==> config.mk <==
export PLATFORM = ihp-sg13g2
export DESIGN_NAME = axi_lite_manager_flat
export DESIGN_NICKNAME = d
export VERILOG_FILES = /design/src/rtl/axi_lite_manager_if.sv /design/src/rtl/axi_lite_manager.sv /design/src/flat_wrapper.sv
export SDC_FILE = /design/constraint.sdc
export NUM_CORES = 1
export LEC_CHECK = 0
export ABC_CLOCK_PERIOD_IN_PS = 1000
export BUFFER_PORTS_ARGS = -buffer_cell sg13g2_buf_2
export CORE_MARGIN = 35
export CORE_UTILIZATION = 44
export CTS_BUF_LIST = sg13g2_buf_8
export DETAILED_ROUTE_END_ITERATION = 16
export GPL_TIMING_DRIVEN = 0
export HOLD_SLACK_MARGIN = 0.08
export PLACE_DENSITY = 0.81
export SYNTH_ARGS = -nofsm -noshare
export SYNTH_HDL_FRONTEND = slang
export SYNTH_SLANG_ARGS = --single-unit
==> constraint.sdc <==
create_clock -name ACLK -period 1 [get_ports ACLK]
set_input_delay 0.2 -clock ACLK [delete_from_list [all_inputs] [get_ports ACLK]]
set_output_delay 0.2 -clock ACLK [all_outputs]
set_load 0.01 [all_outputs]
==> src/rtl/axi_lite_manager_if.sv <==
// axi_lite_manager_if: AXI4 bus between a single-outstanding manager and a subordinate.
interface axi_lite_manager_if #(
    parameter int ADDR_W = 32,
    parameter int DATA_W = 64,
    parameter int ID_W   = 4
);
    localparam int NB = DATA_W / 8;
    logic [ID_W-1:0]   AWID;
    logic [ADDR_W-1:0] AWADDR;
    logic [7:0]        AWLEN;
    logic [2:0]        AWSIZE;
    logic [1:0]        AWBURST;
    logic              AWVALID;
    logic              AWREADY;
    logic [DATA_W-1:0] WDATA;
    logic [NB-1:0]     WSTRB;
    logic              WLAST;
    logic              WVALID;
    logic              WREADY;
    logic [ID_W-1:0]   BID;
    logic [1:0]        BRESP;
    logic              BVALID;
    logic              BREADY;
    logic [ID_W-1:0]   ARID;
    logic [ADDR_W-1:0] ARADDR;
    logic [7:0]        ARLEN;
    logic [2:0]        ARSIZE;
    logic [1:0]        ARBURST;
    logic              ARVALID;
    logic              ARREADY;
    logic [ID_W-1:0]   RID;
    logic [DATA_W-1:0] RDATA;
    logic [1:0]        RRESP;
    logic              RLAST;
    logic              RVALID;
    logic              RREADY;

    modport master (
        output AWID, AWADDR, AWLEN, AWSIZE, AWBURST, AWVALID,
        output WDATA, WSTRB, WLAST, WVALID,
        output BREADY,
        output ARID, ARADDR, ARLEN, ARSIZE, ARBURST, ARVALID,
        output RREADY,
        input  AWREADY, WREADY, BID, BRESP, BVALID,
        input  ARREADY, RID, RDATA, RRESP, RLAST, RVALID
    );

    modport slave (
        input  AWID, AWADDR, AWLEN, AWSIZE, AWBURST, AWVALID,
        input  WDATA, WSTRB, WLAST, WVALID,
        input  BREADY,
        input  ARID, ARADDR, ARLEN, ARSIZE, ARBURST, ARVALID,
        input  RREADY,
        output AWREADY, WREADY, BID, BRESP, BVALID,
        output ARREADY, RID, RDATA, RRESP, RLAST, RVALID
    );
endinterface

==> src/rtl/axi_lite_manager.sv <==
// axi_lite_manager: single-outstanding command/response to AXI4-Lite write/read converter.
module axi_lite_manager #(
    parameter int ADDR_W = 32,
    parameter int DATA_W = 64,
    parameter int ID_W   = 4
) (
    input  logic                ACLK,
    input  logic                ARESET,
    input  logic                cmd_valid,
    output logic                cmd_ready,
    input  logic                cmd_write,
    input  logic [ID_W-1:0]     cmd_id,
    input  logic [ADDR_W-1:0]   cmd_addr,
    input  logic [DATA_W-1:0]   cmd_wdata,
    input  logic [DATA_W/8-1:0] cmd_wstrb,
    output logic                rsp_valid,
    input  logic                rsp_ready,
    output logic                rsp_write,
    output logic [ID_W-1:0]     rsp_id,
    output logic [DATA_W-1:0]   rsp_rdata,
    output logic [1:0]          rsp_resp,
    axi_lite_manager_if.master  bus
);
    localparam int NB = DATA_W / 8;
    localparam int LSB = $clog2(NB);
    localparam logic [1:0] SLVERR = 2'b10;

    typedef enum logic [2:0] {IDLE, WR, WR_B, RD_A, RD_R, RSP} state_t;

    state_t              state_q, state_d;
    logic                write_q, write_d;
    logic [ID_W-1:0]     id_q, id_d;
    logic [ADDR_W-1:0]   addr_q, addr_d;
    logic [DATA_W-1:0]   wdata_q, wdata_d;
    logic [NB-1:0]       wstrb_q, wstrb_d;
    logic                aw_done_q, aw_done_d;
    logic                w_done_q, w_done_d;
    logic [DATA_W-1:0]   rdata_q, rdata_d;
    logic [1:0]          resp_q, resp_d;
    logic                misaligned;

    assign misaligned = cmd_addr[LSB-1:0] != '0;

    always_ff @(posedge ACLK) begin
        if (ARESET) begin
            state_q   <= IDLE;
            write_q   <= 1'b0;
            id_q      <= '0;
            addr_q    <= '0;
            wdata_q   <= '0;
            wstrb_q   <= '0;
            aw_done_q <= 1'b0;
            w_done_q  <= 1'b0;
            rdata_q   <= '0;
            resp_q    <= '0;
        end else begin
            state_q   <= state_d;
            write_q   <= write_d;
            id_q      <= id_d;
            addr_q    <= addr_d;
            wdata_q   <= wdata_d;
            wstrb_q   <= wstrb_d;
            aw_done_q <= aw_done_d;
            w_done_q  <= w_done_d;
            rdata_q   <= rdata_d;
            resp_q    <= resp_d;
        end
    end

    always_comb begin
        state_d   = state_q;
        write_d   = write_q;
        id_d      = id_q;
        addr_d    = addr_q;
        wdata_d   = wdata_q;
        wstrb_d   = wstrb_q;
        aw_done_d = aw_done_q;
        w_done_d  = w_done_q;
        rdata_d   = rdata_q;
        resp_d    = resp_q;
        unique case (state_q)
            IDLE: if (cmd_valid) begin
                write_d   = cmd_write;
                id_d      = cmd_id;
                addr_d    = cmd_addr;
                wdata_d   = cmd_wdata;
                wstrb_d   = cmd_wstrb;
                aw_done_d = 1'b0;
                w_done_d  = 1'b0;
                rdata_d   = '0;
                resp_d    = misaligned ? SLVERR : 2'b00;
                state_d   = misaligned ? RSP : (cmd_write ? WR : RD_A);
            end
            // AW and W complete independently; the done flags keep each VALID low once accepted
            WR: begin
                aw_done_d = aw_done_q | bus.AWREADY;
                w_done_d  = w_done_q | bus.WREADY;
                if (aw_done_d && w_done_d) state_d = WR_B;
            end
            WR_B: if (bus.BVALID) begin
                resp_d  = (bus.BID != id_q) ? SLVERR : bus.BRESP;
                state_d = RSP;
            end
            RD_A: if (bus.ARREADY) state_d = RD_R;
            RD_R: if (bus.RVALID) begin
                rdata_d = bus.RDATA;
                resp_d  = (bus.RID != id_q) ? SLVERR : bus.RRESP;
                state_d = RSP;
            end
            RSP: if (rsp_ready) state_d = IDLE;
            default: state_d = IDLE;
        endcase
    end

    assign cmd_ready   = (state_q == IDLE) && !ARESET;
    assign rsp_valid   = state_q == RSP;
    assign rsp_write   = write_q;
    assign rsp_id      = id_q;
    assign rsp_rdata   = rdata_q;
    assign rsp_resp    = resp_q;

    assign bus.AWID    = id_q;
    assign bus.AWADDR  = addr_q;
    assign bus.AWLEN   = 8'd0;
    assign bus.AWSIZE  = 3'(LSB);
    assign bus.AWBURST = 2'b01;
    assign bus.AWVALID = (state_q == WR) && !aw_done_q;
    assign bus.WDATA   = wdata_q;
    assign bus.WSTRB   = wstrb_q;
    assign bus.WLAST   = 1'b1;
    assign bus.WVALID  = (state_q == WR) && !w_done_q;
    assign bus.BREADY  = state_q == WR_B;
    assign bus.ARID    = id_q;
    assign bus.ARADDR  = addr_q;
    assign bus.ARLEN   = 8'd0;
    assign bus.ARSIZE  = 3'(LSB);
    assign bus.ARBURST = 2'b01;
    assign bus.ARVALID = state_q == RD_A;
    assign bus.RREADY  = state_q == RD_R;
endmodule

==> src/flat_wrapper.sv <==
// flat-port wrapper written by rule: the top's interface ports become plain ports
module axi_lite_manager_flat 
#(
    parameter int ADDR_W = 32,
    parameter int DATA_W = 64,
    parameter int ID_W   = 4
)
  (ACLK, ARESET, cmd_valid, cmd_ready, cmd_write, cmd_id, cmd_addr, cmd_wdata, cmd_wstrb, rsp_valid, rsp_ready, rsp_write, rsp_id, rsp_rdata, rsp_resp, bus_AWID, bus_AWADDR, bus_AWLEN, bus_AWSIZE, bus_AWBURST, bus_AWVALID, bus_WDATA, bus_WSTRB, bus_WLAST, bus_WVALID, bus_BREADY, bus_ARID, bus_ARADDR, bus_ARLEN, bus_ARSIZE, bus_ARBURST, bus_ARVALID, bus_RREADY, bus_AWREADY, bus_WREADY, bus_BID, bus_BRESP, bus_BVALID, bus_ARREADY, bus_RID, bus_RDATA, bus_RRESP, bus_RLAST, bus_RVALID);
  axi_lite_manager_if #(.ADDR_W(ADDR_W), .DATA_W(DATA_W), .ID_W(ID_W)) bus_i ();
  input  logic ACLK;
  input  logic ARESET;
  input  logic cmd_valid;
  output logic cmd_ready;
  input  logic cmd_write;
  input  logic [ID_W-1:0] cmd_id;
  input  logic [ADDR_W-1:0] cmd_addr;
  input  logic [DATA_W-1:0] cmd_wdata;
  input  logic [DATA_W/8-1:0] cmd_wstrb;
  output logic rsp_valid;
  input  logic rsp_ready;
  output logic rsp_write;
  output logic [ID_W-1:0] rsp_id;
  output logic [DATA_W-1:0] rsp_rdata;
  output logic [1:0] rsp_resp;
  output wire logic [$bits(bus_i.AWID)-1:0] bus_AWID;
  output wire logic [$bits(bus_i.AWADDR)-1:0] bus_AWADDR;
  output wire logic [$bits(bus_i.AWLEN)-1:0] bus_AWLEN;
  output wire logic [$bits(bus_i.AWSIZE)-1:0] bus_AWSIZE;
  output wire logic [$bits(bus_i.AWBURST)-1:0] bus_AWBURST;
  output wire logic [$bits(bus_i.AWVALID)-1:0] bus_AWVALID;
  output wire logic [$bits(bus_i.WDATA)-1:0] bus_WDATA;
  output wire logic [$bits(bus_i.WSTRB)-1:0] bus_WSTRB;
  output wire logic [$bits(bus_i.WLAST)-1:0] bus_WLAST;
  output wire logic [$bits(bus_i.WVALID)-1:0] bus_WVALID;
  output wire logic [$bits(bus_i.BREADY)-1:0] bus_BREADY;
  output wire logic [$bits(bus_i.ARID)-1:0] bus_ARID;
  output wire logic [$bits(bus_i.ARADDR)-1:0] bus_ARADDR;
  output wire logic [$bits(bus_i.ARLEN)-1:0] bus_ARLEN;
  output wire logic [$bits(bus_i.ARSIZE)-1:0] bus_ARSIZE;
  output wire logic [$bits(bus_i.ARBURST)-1:0] bus_ARBURST;
  output wire logic [$bits(bus_i.ARVALID)-1:0] bus_ARVALID;
  output wire logic [$bits(bus_i.RREADY)-1:0] bus_RREADY;
  input wire logic [$bits(bus_i.AWREADY)-1:0] bus_AWREADY;
  input wire logic [$bits(bus_i.WREADY)-1:0] bus_WREADY;
  input wire logic [$bits(bus_i.BID)-1:0] bus_BID;
  input wire logic [$bits(bus_i.BRESP)-1:0] bus_BRESP;
  input wire logic [$bits(bus_i.BVALID)-1:0] bus_BVALID;
  input wire logic [$bits(bus_i.ARREADY)-1:0] bus_ARREADY;
  input wire logic [$bits(bus_i.RID)-1:0] bus_RID;
  input wire logic [$bits(bus_i.RDATA)-1:0] bus_RDATA;
  input wire logic [$bits(bus_i.RRESP)-1:0] bus_RRESP;
  input wire logic [$bits(bus_i.RLAST)-1:0] bus_RLAST;
  input wire logic [$bits(bus_i.RVALID)-1:0] bus_RVALID;
  assign bus_AWID = bus_i.AWID;
  assign bus_AWADDR = bus_i.AWADDR;
  assign bus_AWLEN = bus_i.AWLEN;
  assign bus_AWSIZE = bus_i.AWSIZE;
  assign bus_AWBURST = bus_i.AWBURST;
  assign bus_AWVALID = bus_i.AWVALID;
  assign bus_WDATA = bus_i.WDATA;
  assign bus_WSTRB = bus_i.WSTRB;
  assign bus_WLAST = bus_i.WLAST;
  assign bus_WVALID = bus_i.WVALID;
  assign bus_BREADY = bus_i.BREADY;
  assign bus_ARID = bus_i.ARID;
  assign bus_ARADDR = bus_i.ARADDR;
  assign bus_ARLEN = bus_i.ARLEN;
  assign bus_ARSIZE = bus_i.ARSIZE;
  assign bus_ARBURST = bus_i.ARBURST;
  assign bus_ARVALID = bus_i.ARVALID;
  assign bus_RREADY = bus_i.RREADY;
  assign bus_i.AWREADY = bus_AWREADY;
  assign bus_i.WREADY = bus_WREADY;
  assign bus_i.BID = bus_BID;
  assign bus_i.BRESP = bus_BRESP;
  assign bus_i.BVALID = bus_BVALID;
  assign bus_i.ARREADY = bus_ARREADY;
  assign bus_i.RID = bus_RID;
  assign bus_i.RDATA = bus_RDATA;
  assign bus_i.RRESP = bus_RRESP;
  assign bus_i.RLAST = bus_RLAST;
  assign bus_i.RVALID = bus_RVALID;
  axi_lite_manager #(.ADDR_W(ADDR_W), .DATA_W(DATA_W), .ID_W(ID_W)) u_core (.ACLK(ACLK), .ARESET(ARESET), .cmd_valid(cmd_valid), .cmd_ready(cmd_ready), .cmd_write(cmd_write), .cmd_id(cmd_id), .cmd_addr(cmd_addr), .cmd_wdata(cmd_wdata), .cmd_wstrb(cmd_wstrb), .rsp_valid(rsp_valid), .rsp_ready(rsp_ready), .rsp_write(rsp_write), .rsp_id(rsp_id), .rsp_rdata(rsp_rdata), .rsp_resp(rsp_resp), .bus(bus_i));
endmodule
**Word-level counts from Yosys, hierarchy flattened**

Cells that the tools add are included.

- Flip-flop bits (word level): 180
- Output and inout port bits: 249

- Eq/ne operators: 13
- Reductions and logical operators: 17
- Bitwise operators: 2
- Multiplexer cells: 22

Operators with widths:

| cell | number |
|---|---|
| 2-to-1 mux 64 bit | 2 |
| one-hot mux 64 bit (2 select lines) | 1 |
| 2-to-1 mux 3 bit | 7 |
| one-hot mux 3 bit (6 select lines) | 1 |
| 2-to-1 mux 2 bit | 7 |
| != test 2 x 1 -> 1 bit (second input constant) | 5 |
| != test 4 bit | 2 |
| == test 3 x 2 -> 1 bit (second input constant) | 2 |
| == test 3 bit (second input constant) | 2 |
| one-hot mux 2 bit (3 select lines) | 1 |
| AND reduction 6 bit | 1 |
| nonzero test 3 bit | 2 |
| logical AND 1 bit | 4 |
| one-hot mux 1 bit (2 select lines) | 2 |
| AND reduction 2 bit | 2 |
| AND reduction 4 bit | 1 |
| nonzero test 2 bit | 2 |
| == test 3 x 1 -> 1 bit (second input constant) | 1 |
| logical NOT 1 bit | 3 |
| logical NOT 3 bit | 1 |
| AND reduction 3 bit | 1 |
| != test 2 bit (second input constant) | 1 |
| bitwise OR 1 bit | 2 |
| 2-to-1 mux 1 bit | 1 |

**Depth between registers and ports, before layout**

Gate-level depths: netlist of run 1.

- Depth in word-level cells: 4
- Gate-level depth with buffers: 9
- Gate-level depth less buffers: 5

**Worst setup path before layout of run 1**

No wires, ideal clock.

- Path kind: reg-to-reg
- Start: reg u_core.state_q[1]
- End: reg u_core.rdata_q[53], in the netlist u_core.rsp_rdata[53]
- Library setup time: 0.124 ns
- Stages on the path, launching flop included: 10
- Path slack: 0.019 ns
- Period minus slack after synthesis: 0.981 ns
- Data arrival time: 0.857 ns
- Path through: dfrbpq_1 buf_8 nor3_2 and2_1 buf_2 nor2_1 buf_4 buf_8 a22oi_1 nor2_1

- Cells in the longest elaborated chain, start to end: 3

RTL lines:

| what | line | RTL |
|---|---|---|
| start, declared | axi_lite_manager.sv:30 | `state_t state_q, state_d;` |
| start signal, assigned | axi_lite_manager.sv:57 | `state_q <= state_d;` |
| == test 3 bit / logical NOT 3 bit (equally long branches) | axi_lite_manager.sv:81 | `unique case (state_q)` |
| != test 2 x 1 -> 1 bit (no line) (tied with other cells) | n/a |  |
| AND reduction 3 bit (no line) | n/a |  |
| end signal, assigned | axi_lite_manager.sv:65 | `rdata_q <= rdata_d;` |
| end, declared | axi_lite_manager.sv:38 | `logic [DATA_W-1:0] rdata_q, rdata_d;` |

Parallel ways exist; a longest one is shown, timed or not.
A chain may end at the register's enable or synchronous reset.

**Final worst setup path of run 1**

- Start: reg u_core.state_q[2]
- End: reg u_core.rdata_q[28], in the netlist u_core.rsp_rdata[28]

Same word-level chain as after synthesis.

==> results.cfg, run 1 <==
[layout]
final_cell_mix = buf_2, tiehi, nand2_2, dfrbpq_1
nets = 1951
layout_commonest_cell = buf_2
final_layout_size_suffix_gt1_share_pct = 50.5
multiInputGateArea_um2 = 5750
seq_area_um2 = 8830
num_antenna_cells = 0
area_growth_pct = 94.0
layoutNonFillerInstCount = 1766
n_fill_cell = 878

[synthesis]
synth.distinct_cells = 31
synth_xor_xnor_area_share_pct = 0.796
synthCells = 842
synth_area_um2 = 14600
synth.avg_cell_area_um2 = 17.3
ys_ff_latch = 180
ys_seq_area_share_pct = 60.4
synth_compound_area_share_pct = 12.9
ys.warnings.count = 1
synth-simple-area-share_pct = 16.5
synth_comb_area_leader = simple AND/OR/NAND/NOR gates
ys.flop_type = dfrbpq_1
synth.area.mux_share_pct = 0.510

[route]
drt-total-wl_um = 73400
wl_metal4_um = 7680
drtAntennaViolNets = 0
vias = 10700
route.detailed.drc = 0
wl_per_cell_um = 41.6
drt-initial-drc-count = 1036
drt-metal2-wl_um = 37500
wl_metal3_um = 28200
drt_first_pass_iters = 5
via_per_inst = 6.04

[clocking]
clockRootBuffer = buf_8
htreeDepth = 5
path_clk_slew_ns = 0.03
insertion_delay_ns = 0.31
cts_buffers = 49
cts_tree = done
cts.path.max_buffers = 3
clock-sinks = 180

[placement]
place_congestion = 0.634
dp_hpwl_um = 43900
io_buffer_count = 414
placedCellCount = 1522

[timing]
hold_violations = 0
relSlewSlack_pct = 87.5
tightest_slew_ns = 0.314
fin_crit_ns = 1.33
setup_ws_ns = -0.330
finClkSkew_ns = 0.00896
rsz0062_at_grt = true
setup_viol = 186
drv_fanout = 1
post-route-period-util_pct = 133
clock.fmax_ghz = 0.752
slew_viol_final = 0
holdWs_ns = 0.0946

[worst_setup_path]
cp.arrival_ns = 1.51
required_ns = 1.18
cp_slowest_cell = dfrbpq_2
slowest_delay_ns = 0.19
worstSetupPathType = flip-flop to flip-flop
path_buf_inv = 7
crit_path_end_kind = flip-flop
rrSetupSlack_ns = -0.33
cp_common_cell = buf_8
crit_family = buffers and inverters
cp-start-kind = flip-flop
cp_cell_sequence = buf_8 -> buf_16 -> nand2b_2 -> nor3_2 -> buf_2 -> buf_8 -> buf_16 -> buf_8 -> buf_8 -> a22oi_1 -> nor2_2
cp_max_fo = 8

[global_routing]
gr-total-overflow = 0
grt_usage_pct = 13.6
grt_pass1_vias = 10000
grt_antenna_before_repair = 0
grt_max_degree = 17
grt_pass1_wl_um = 94400

[floorplan]
start_util_pct = 45.2
die_area_um2 = 63600
die_y_um = 252
num_rows = 47
n_tap_cell = 0
die_w_um = 252
core_area_um2 = 32300
ios = 444

[power_and_ir_drop]
p_per_area_nw_per_um2 = 832
total_power_mw = 23.5
ir_worst_vdd_uv = 18400
p_leak_nw = 621

[status]
violations = max-fanout violations, negative setup slack
outcome = complete, but fails checks

[run]
cap_violations = 0

[min_path]
hold_class = input port to flip-flop
report_power, final:
group	total, mW	internal (mW)	switching [mW]
clock network	6.02	3.63	2.39
registers	10.9	10.5	0.332
logic	6.65	3.81	2.84
total	23.5	18.0	5.57
what timing repair did:
item                                   in CTS  in global routing
setup buffers                              45                 28
endpoints found under the hold margin     116                 10
hold buffers                              116                 10
gates resized for setup                   443                151
pin swaps                                 212                138
setup endpoints to repair                 187                197
worst reg2reg max path, delay by kind of cell, from the launching register on:
kind / cells / stage delay (ns)
AOI/OAI and AO/OA: 1 / 0.13
DFF: 1 / 0.19
and+or+nand+nor: 3 / 0.30
buffers and inverters: 7 / 0.58
cell usage after synthesis, drive strengths merged, types with 2 or more instances:
cell type  instances  area [µm²]
buf              130        1250
nor3               5        59.9
xnor2              4        58.1
a22oi             69         749
a21oi            116        1050
mux2               2        36.3
xor2               4        58.1
nor2              76         552
o21ai              6        54.4
inv                5        27.2
a21o               2        25.4
nand2b             4        41.7
dfrbpq           180        8820
and2               4        36.3
or2                2        18.1
nand2            220        1600
nand3              4        36.3
cell families (layout without fill, tap and decap cells):
family	count (synthesis)	count (layout)
buf+inv	135	854
flops	180	180
mux	3	3
simple gates	321	321
other cells	2	207
xor+xnor	8	8
compound gates	193	193
worst paths after layout:
path	from	endpoint	cells after the start
worst max-delay path	u_core.state_q[2]$_SDFFE_PP0P_	u_core.rsp_rdata[28]$_SDFFE_PP0P_	11
worst min-delay path	bus_RDATA[63]	u_core.rsp_rdata[63]$_SDFFE_PP0P_	3
worst max register to register	u_core.state_q[2]$_SDFFE_PP0P_	u_core.rsp_rdata[28]$_SDFFE_PP0P_	11
worst min register to register	u_core.bus.WDATA[8]$_SDFFE_PP0P_	u_core.bus.WDATA[8]$_SDFFE_PP0P_	2
sequential cells by signal, summed over array words and instances, names as in the netlist, 2 cells and up:
name and flops:
u_core.rsp_rdata 64, u_core.bus.WSTRB 8, u_core.bus.ARADDR 32, u_core.bus.WDATA 64, u_core.rsp_resp 2, u_core.state_q 3
u_core.bus.ARID 4
final cells by class:
cell class | instances | area share, %
Timing Repair Buffer | 666 | 31.9
Sequential cell | 180 | 31.2
Multi-Input combinational cell | 525 | 20.3
Buffer | 122 | 6.85
Tie cell | 207 | 5.31
Clock buffer | 49 | 4.08
Clock inverter | 12 | 0.231
Inverter | 5 | 0.141
per-stage QoR:
stage	utilization (%)	setup WS, ns	area (µm²)	setup TNS, ns
2_1_floorplan	-	0.0189	16100	0
3_3_place_gp	61.4	-0.250	19800	-31.33
3_5_place_dp	62.8	-0.759	20300	-99.34
4_1_cts	84.2	-0.261	27200	-30.87
5_1_grt	87.6	-0.360	28300	-43.05
6_report	87.6	-0.330	28300	-34.60
layer usage:
metal | vias up | track usage (%) | share of wire [%]
Metal5 | - | 0 | 0.078
Metal2 | 5270 | 35.7 | 51
Metal1 | 4534 | - | -
Metal4 | 10 | 1.32 | 10
Metal3 | 854 | 19.0 | 38
No activity file was read; power rests on OpenSTA's default activity.
==> inputs of run 2 (changes only) <==
==> constraint.sdc (replaced) <==
create_clock -name ACLK -period 1 [get_ports ACLK]
set_input_delay 0.15 -clock ACLK [delete_from_list [all_inputs] [get_ports ACLK]]
set_output_delay 0.15 -clock ACLK [all_outputs]
set_load 0.01 [all_outputs]
==> results.cfg, run 2 (synthesized netlist as in run 1, its figures left out) <==
[clocking]
clockRootBuffer = buf_8
cts_buffers = 49
path_clk_slew_ns = 0.03
insertion_delay_ns = 0.31
cts.path.max_buffers = 3
clock-sinks = 180
htreeDepth = 5
cts_tree = done

[layout]
final_util_pct = 89.2
nets = 1998
num_antenna_cells = 0
final_layout_size_suffix_gt1_share_pct = 48.3
design_area_um2 = 28800
final_cell_mix = buf_2, tiehi, dlygate4sd3_1, dfrbpq_1, nand2_2
area_growth_pct = 97.5
layout_commonest_cell = buf_2
layoutNonFillerInstCount = 1813

[timing]
setup_viol = 187
setup_tns_ns = -43.07
drv_fanout = 1
fin_crit_ns = 1.37
rsz0062_at_grt = true
clock.fmax_ghz = 0.730
slew_viol_final = 0
hold_violations = 0
finClkSkew_ns = 0.0114
holdWs_ns = 0.101
relSlewSlack_pct = 87.8
post-route-period-util_pct = 137
tightest_slew_ns = 0.307
setup_ws_ns = -0.370

[floorplan]
start_util_pct = 45.2
num_rows = 47
core_area_um2 = 32300
die_w_um = 252
n_tap_cell = 0
ios = 444
die_area_um2 = 63600
die_y_um = 252

[route]
route.detailed.drc = 0
via_per_inst = 6.10
drtAntennaViolNets = 0
drt-initial-drc-count = 1137
drt-total-wl_um = 77700
wl_per_cell_um = 42.8
drt_first_pass_iters = 5
vias = 11100

[worst_setup_path]
cp_cell_sequence = buf_8 -> nand2b_2 -> nor3_2 -> buf_1 -> buf_1 -> buf_8 -> a22oi_1 -> nor2_1
path_buf_inv = 4
crit_family = buffers and inverters
cp-start-kind = flip-flop
cp_max_fo = 8
cp.arrival_ns = 1.53
worstSetupPathType = flip-flop to flip-flop
slowest_delay_ns = 0.19
crit_path_end_kind = flip-flop
cp_slowest_cell = nor3_2
required_ns = 1.16

[run]
cap_violations = 0

[placement]
pre_cts_ws_ns = -0.759
place_congestion = 0.634
dp_hpwl_um = 43900
placed_cell_area_um2 = 20300
placedCellCount = 1522
io_buffer_count = 414

[power_and_ir_drop]
total_power_mw = 23.6
p_per_area_nw_per_um2 = 819
ir_worst_vdd_uv = 13000
p_leak_nw = 609

[status]
outcome = complete, but fails checks
violations = max-fanout violations, negative setup slack

[global_routing]
grt_max_degree = 17
gr-total-overflow = 0
grt_pass1_wl_um = 98300
grt_antenna_before_repair = 0
grt_usage_pct = 14.1
grt_pass1_vias = 10400

[min_path]
hold_class = input port to flip-flop
run 2: changes by cell type in the layout (fill, tap and decap cells not counted), moves of 9 or more:
cell | previous run | this run
buf_8 | 81 | 94
buf_16 | 73 | 61
dlygate4sd3_1 | 126 | 176
nand2_1 | 49 | 58
nand2_2 | 171 | 162
run 2: layer usage:
metal,up-vias,wire length [µm],share of wire (%),GRT usage (%)
Metal1,4635,-,-,-
Metal2,5502,40200,52,37.6
Metal3,910,29200,38,19.5
Metal4,11,8190,11,1.37
Metal5,-,107,0.14,0.0586
run 2: power breakdown:
group	internal [mW]	total, mW	switching [mW]
combinational	3.73	6.61	2.88
clock	3.63	6.14	2.50
sequential	10.5	10.9	0.339
run 2: what timing repair did:
item | in CTS | in global routing
hold buffers | 176 | 0
pin swaps | 193 | 85
setup buffers | 40 | 31
gates resized for setup | 408 | 160
hold endpoints to repair | 176 | 0
setup endpoints to repair | 187 | 189
run 2: worst paths after layout:
check	startpoint	to	slack, ns	cells past startpoint
worst min register to register	u_core.bus.WDATA[43]$_SDFFE_PP0P_	u_core.bus.WDATA[43]$_SDFFE_PP0P_	0.30	2
worst max-delay path	u_core.state_q[1]$_SDFFE_PP0P_	u_core.rsp_rdata[11]$_SDFFE_PP0P_	-0.37	8
worst max register to register	u_core.state_q[1]$_SDFFE_PP0P_	u_core.rsp_rdata[11]$_SDFFE_PP0P_	-0.37	8
worst min-delay path	bus_RDATA[51]	u_core.rsp_rdata[51]$_SDFFE_PP0P_	0.10	3
run 2: layout make-up:
cell class | instances | area [µm²]
timing repair buffer | 711 | 9650
sequential | 180 | 8830
multi-input combinational | 525 | 5730
fill | 776 | 3500
buffer | 124 | 1850
tie | 207 | 1500
clock buffer | 49 | 1160
clock inverter | 12 | 65.3
inverter | 5 | 39.9
run 2: worst register-to-register path: cells and delay by family, from the launching register on:
kind                   cells  stage delay [ns]
AOI/OAI and AO/OA          1             0.10
DFF                        1             0.18
and+or+nand+nor            3             0.43
buffers and inverters      4             0.53
==> inputs of run 3 (changes only) <==
--- a/config.mk
+++ b/config.mk
@@ -5,15 +5,15 @@
 export SDC_FILE = /design/constraint.sdc
 export NUM_CORES = 1
 export LEC_CHECK = 0
-export ABC_CLOCK_PERIOD_IN_PS = 1000
+export ABC_CLOCK_PERIOD_IN_PS = 1700
 export BUFFER_PORTS_ARGS = -buffer_cell sg13g2_buf_2
 export CORE_MARGIN = 35
-export CORE_UTILIZATION = 44
+export CORE_UTILIZATION = 52
 export CTS_BUF_LIST = sg13g2_buf_8
 export DETAILED_ROUTE_END_ITERATION = 16
 export GPL_TIMING_DRIVEN = 0
 export HOLD_SLACK_MARGIN = 0.08
-export PLACE_DENSITY = 0.81
+export PLACE_DENSITY = 0.9
 export SYNTH_ARGS = -nofsm -noshare
 export SYNTH_HDL_FRONTEND = slang
 export SYNTH_SLANG_ARGS = --single-unit
==> constraint.sdc (replaced) <==
create_clock -name ACLK -period 1.7 [get_ports ACLK]
set_input_delay 0.255 -clock ACLK [delete_from_list [all_inputs] [get_ports ACLK]]
set_output_delay 0.255 -clock ACLK [all_outputs]
set_load 0.01 [all_outputs]
==> results.cfg, run 3 (synthesized netlist as in run 1, its figures left out) <==
[layout]
layout_commonest_cell = buf_2
area_growth_pct = 47.4
final_util_pct = 79.3
final_layout_size_suffix_gt1_share_pct = 32.3
n_fill_cell = 1100
nets = 1768
num_antenna_cells = 0
final_cell_mix = buf_2, nand2_1, tiehi

[clocking]
hold_buffers = 0
cts.path.max_buffers = 3
insertion_delay_ns = 0.30
clock-sinks = 180
path_clk_slew_ns = 0.03
clockRootBuffer = buf_8
cts_tree = done
cts_buffers = 49
htreeDepth = 5
cts_setup_buffers = 0

[worst_setup_path]
cp-start-kind = flip-flop
crit_path_end_kind = flip-flop
worstSetupPathType = flip-flop to flip-flop
required_ns = 1.88
cp_max_fo = 8
cp.arrival_ns = 1.80

[run]
cap_violations = 0

[route]
drt_first_pass_iters = 5
wl_per_cell_um = 33.2
vias = 8268
route.detailed.drc = 0
drtAntennaViolNets = 0
via_per_inst = 5.22
drt-total-wl_um = 52500
drt-initial-drc-count = 628

[status]
violations = max-fanout violations
outcome = complete, but fails checks

[timing]
relSlewSlack_pct = 86.9
drv_fanout = 1
rsz0062_at_grt = false
slew_viol_final = 0
hold_violations = 0
tightest_slew_ns = 0.328
clock.fmax_ghz = 0.615
setup_viol = 0
setup_tns_ns = 0
finClkSkew_ns = 0.00465
post-route-period-util_pct = 95.6
fin_crit_ns = 1.62
setup_ws_ns = 0.0751

[power_and_ir_drop]
p_per_area_nw_per_um2 = 538
p_leak_nw = 516
total_power_mw = 11.6
ir_worst_vdd_uv = 10400

[min_path]
hold_class = input port to flip-flop

[floorplan]
core_area_um2 = 27200
num_rows = 43
start_util_pct = 53.8
die_area_um2 = 56400
ios = 444
die_w_um = 238
die_y_um = 238
n_tap_cell = 0

[global_routing]
grt_pass1_wl_um = 71400
grt_usage_pct = 11.9
grt_max_degree = 17
grt_antenna_before_repair = 0
grt_pass1_vias = 8270
gr-total-overflow = 0

[placement]
io_buffer_count = 414
dp_hpwl_um = 43700
place_congestion = 0.627
pre_cts_ws_ns = -0.0839
-- run 3: cell types whose count changed in the layout (fill, tap and decap cells not counted), moves of 11 or more --
cell	before	now
a21oi_1	9	116
a21oi_2	107	0
buf_1	127	147
buf_16	61	0
buf_2	423	439
buf_8	94	64
dlygate4sd3_1	176	0
nand2_1	58	220
nand2_2	162	0
nor2_1	65	76
nor2_2	11	0
-- run 3: final cells by class --
class                           count  area [µm²]  area share (%)
Sequential cell                   180        8820            41.0
Clock inverter                     12        65.3           0.304
Tie cell                          207        1500            6.98
Clock buffer                       49        1160            5.37
Timing Repair Buffer              475        4210            19.6
Multi-Input combinational cell    525        4490            20.9
Inverter                            5        29.0           0.135
Buffer                            130        1250            5.80
-- run 3: worst max-delay path, cell delays in order (launching register included) --
cell and delay, ns:
dfrbpq_1 0.19, buf_4 0.10, buf_2 0.13, nand2b_2 0.09, nor3_2 0.13, nor2_1 0.06, buf_4 0.09, buf_2 0.18
buf_8 0.12, buf_1 0.14, a22oi_1 0.18, nor2_1 0.09
-- run 3: path summary, 6_finish.rpt --
kind                                startpoint                           endpoint  slack [ns]  depth (start not counted)
max             u_core.state_q[2]$_SDFFE_PP0P_  u_core.rsp_rdata[60]$_SDFFE_PP0P_        0.08                         11
min                              cmd_wdata[20]  u_core.bus.WDATA[20]$_SDFFE_PP0P_        0.11                          3
max reg2reg     u_core.state_q[2]$_SDFFE_PP0P_  u_core.rsp_rdata[60]$_SDFFE_PP0P_        0.08                         11
min reg2reg  u_core.bus.WDATA[62]$_SDFFE_PP0P_  u_core.bus.WDATA[62]$_SDFFE_PP0P_        0.30                          2
-- run 3: where the power goes --
group / total, mW / switching, mW / internal, mW
combinational: 1.84 / 1.05 / 0.790
sequential: 6.34 / 0.145 / 6.19
clock: 3.39 / 1.26 / 2.13
total: 11.6 / 2.45 / 9.12
-- run 3: layer usage --
layer | track usage, % | share of wire [%] | routed length [µm] | up-vias
Metal1 | - | - | - | 4150
Metal2 | 29.9 | 53 | 27600 | 3870
Metal3 | 18.3 | 44 | 22800 | 246
Metal4 | 0.691 | 3.8 | 1990 | 2
Metal5 | 0 | 0.088 | 46 | -
-- run 3: timing repair --
item | in CTS | in global routing
pin swaps | 0 | 0
gates resized for setup | 3 | 4
endpoints found under the hold margin | 0 | 0
endpoints found under the setup margin | 48 | 46
-- run 3: per-stage QoR --
step | instance area (µm²) | std cells | hold slack, ns
2_1_floorplan | 16100 | 1047 | 0.290
4_1_cts | 21500 | 1583 | 0.0973
6_report | 21500 | 1583 | 0.115
5_1_grt | 21500 | 1583 | 0.0893
3_5_place_dp | 20300 | 1522 | 0.289
3_3_place_gp | 19800 | 1461 | 0.285
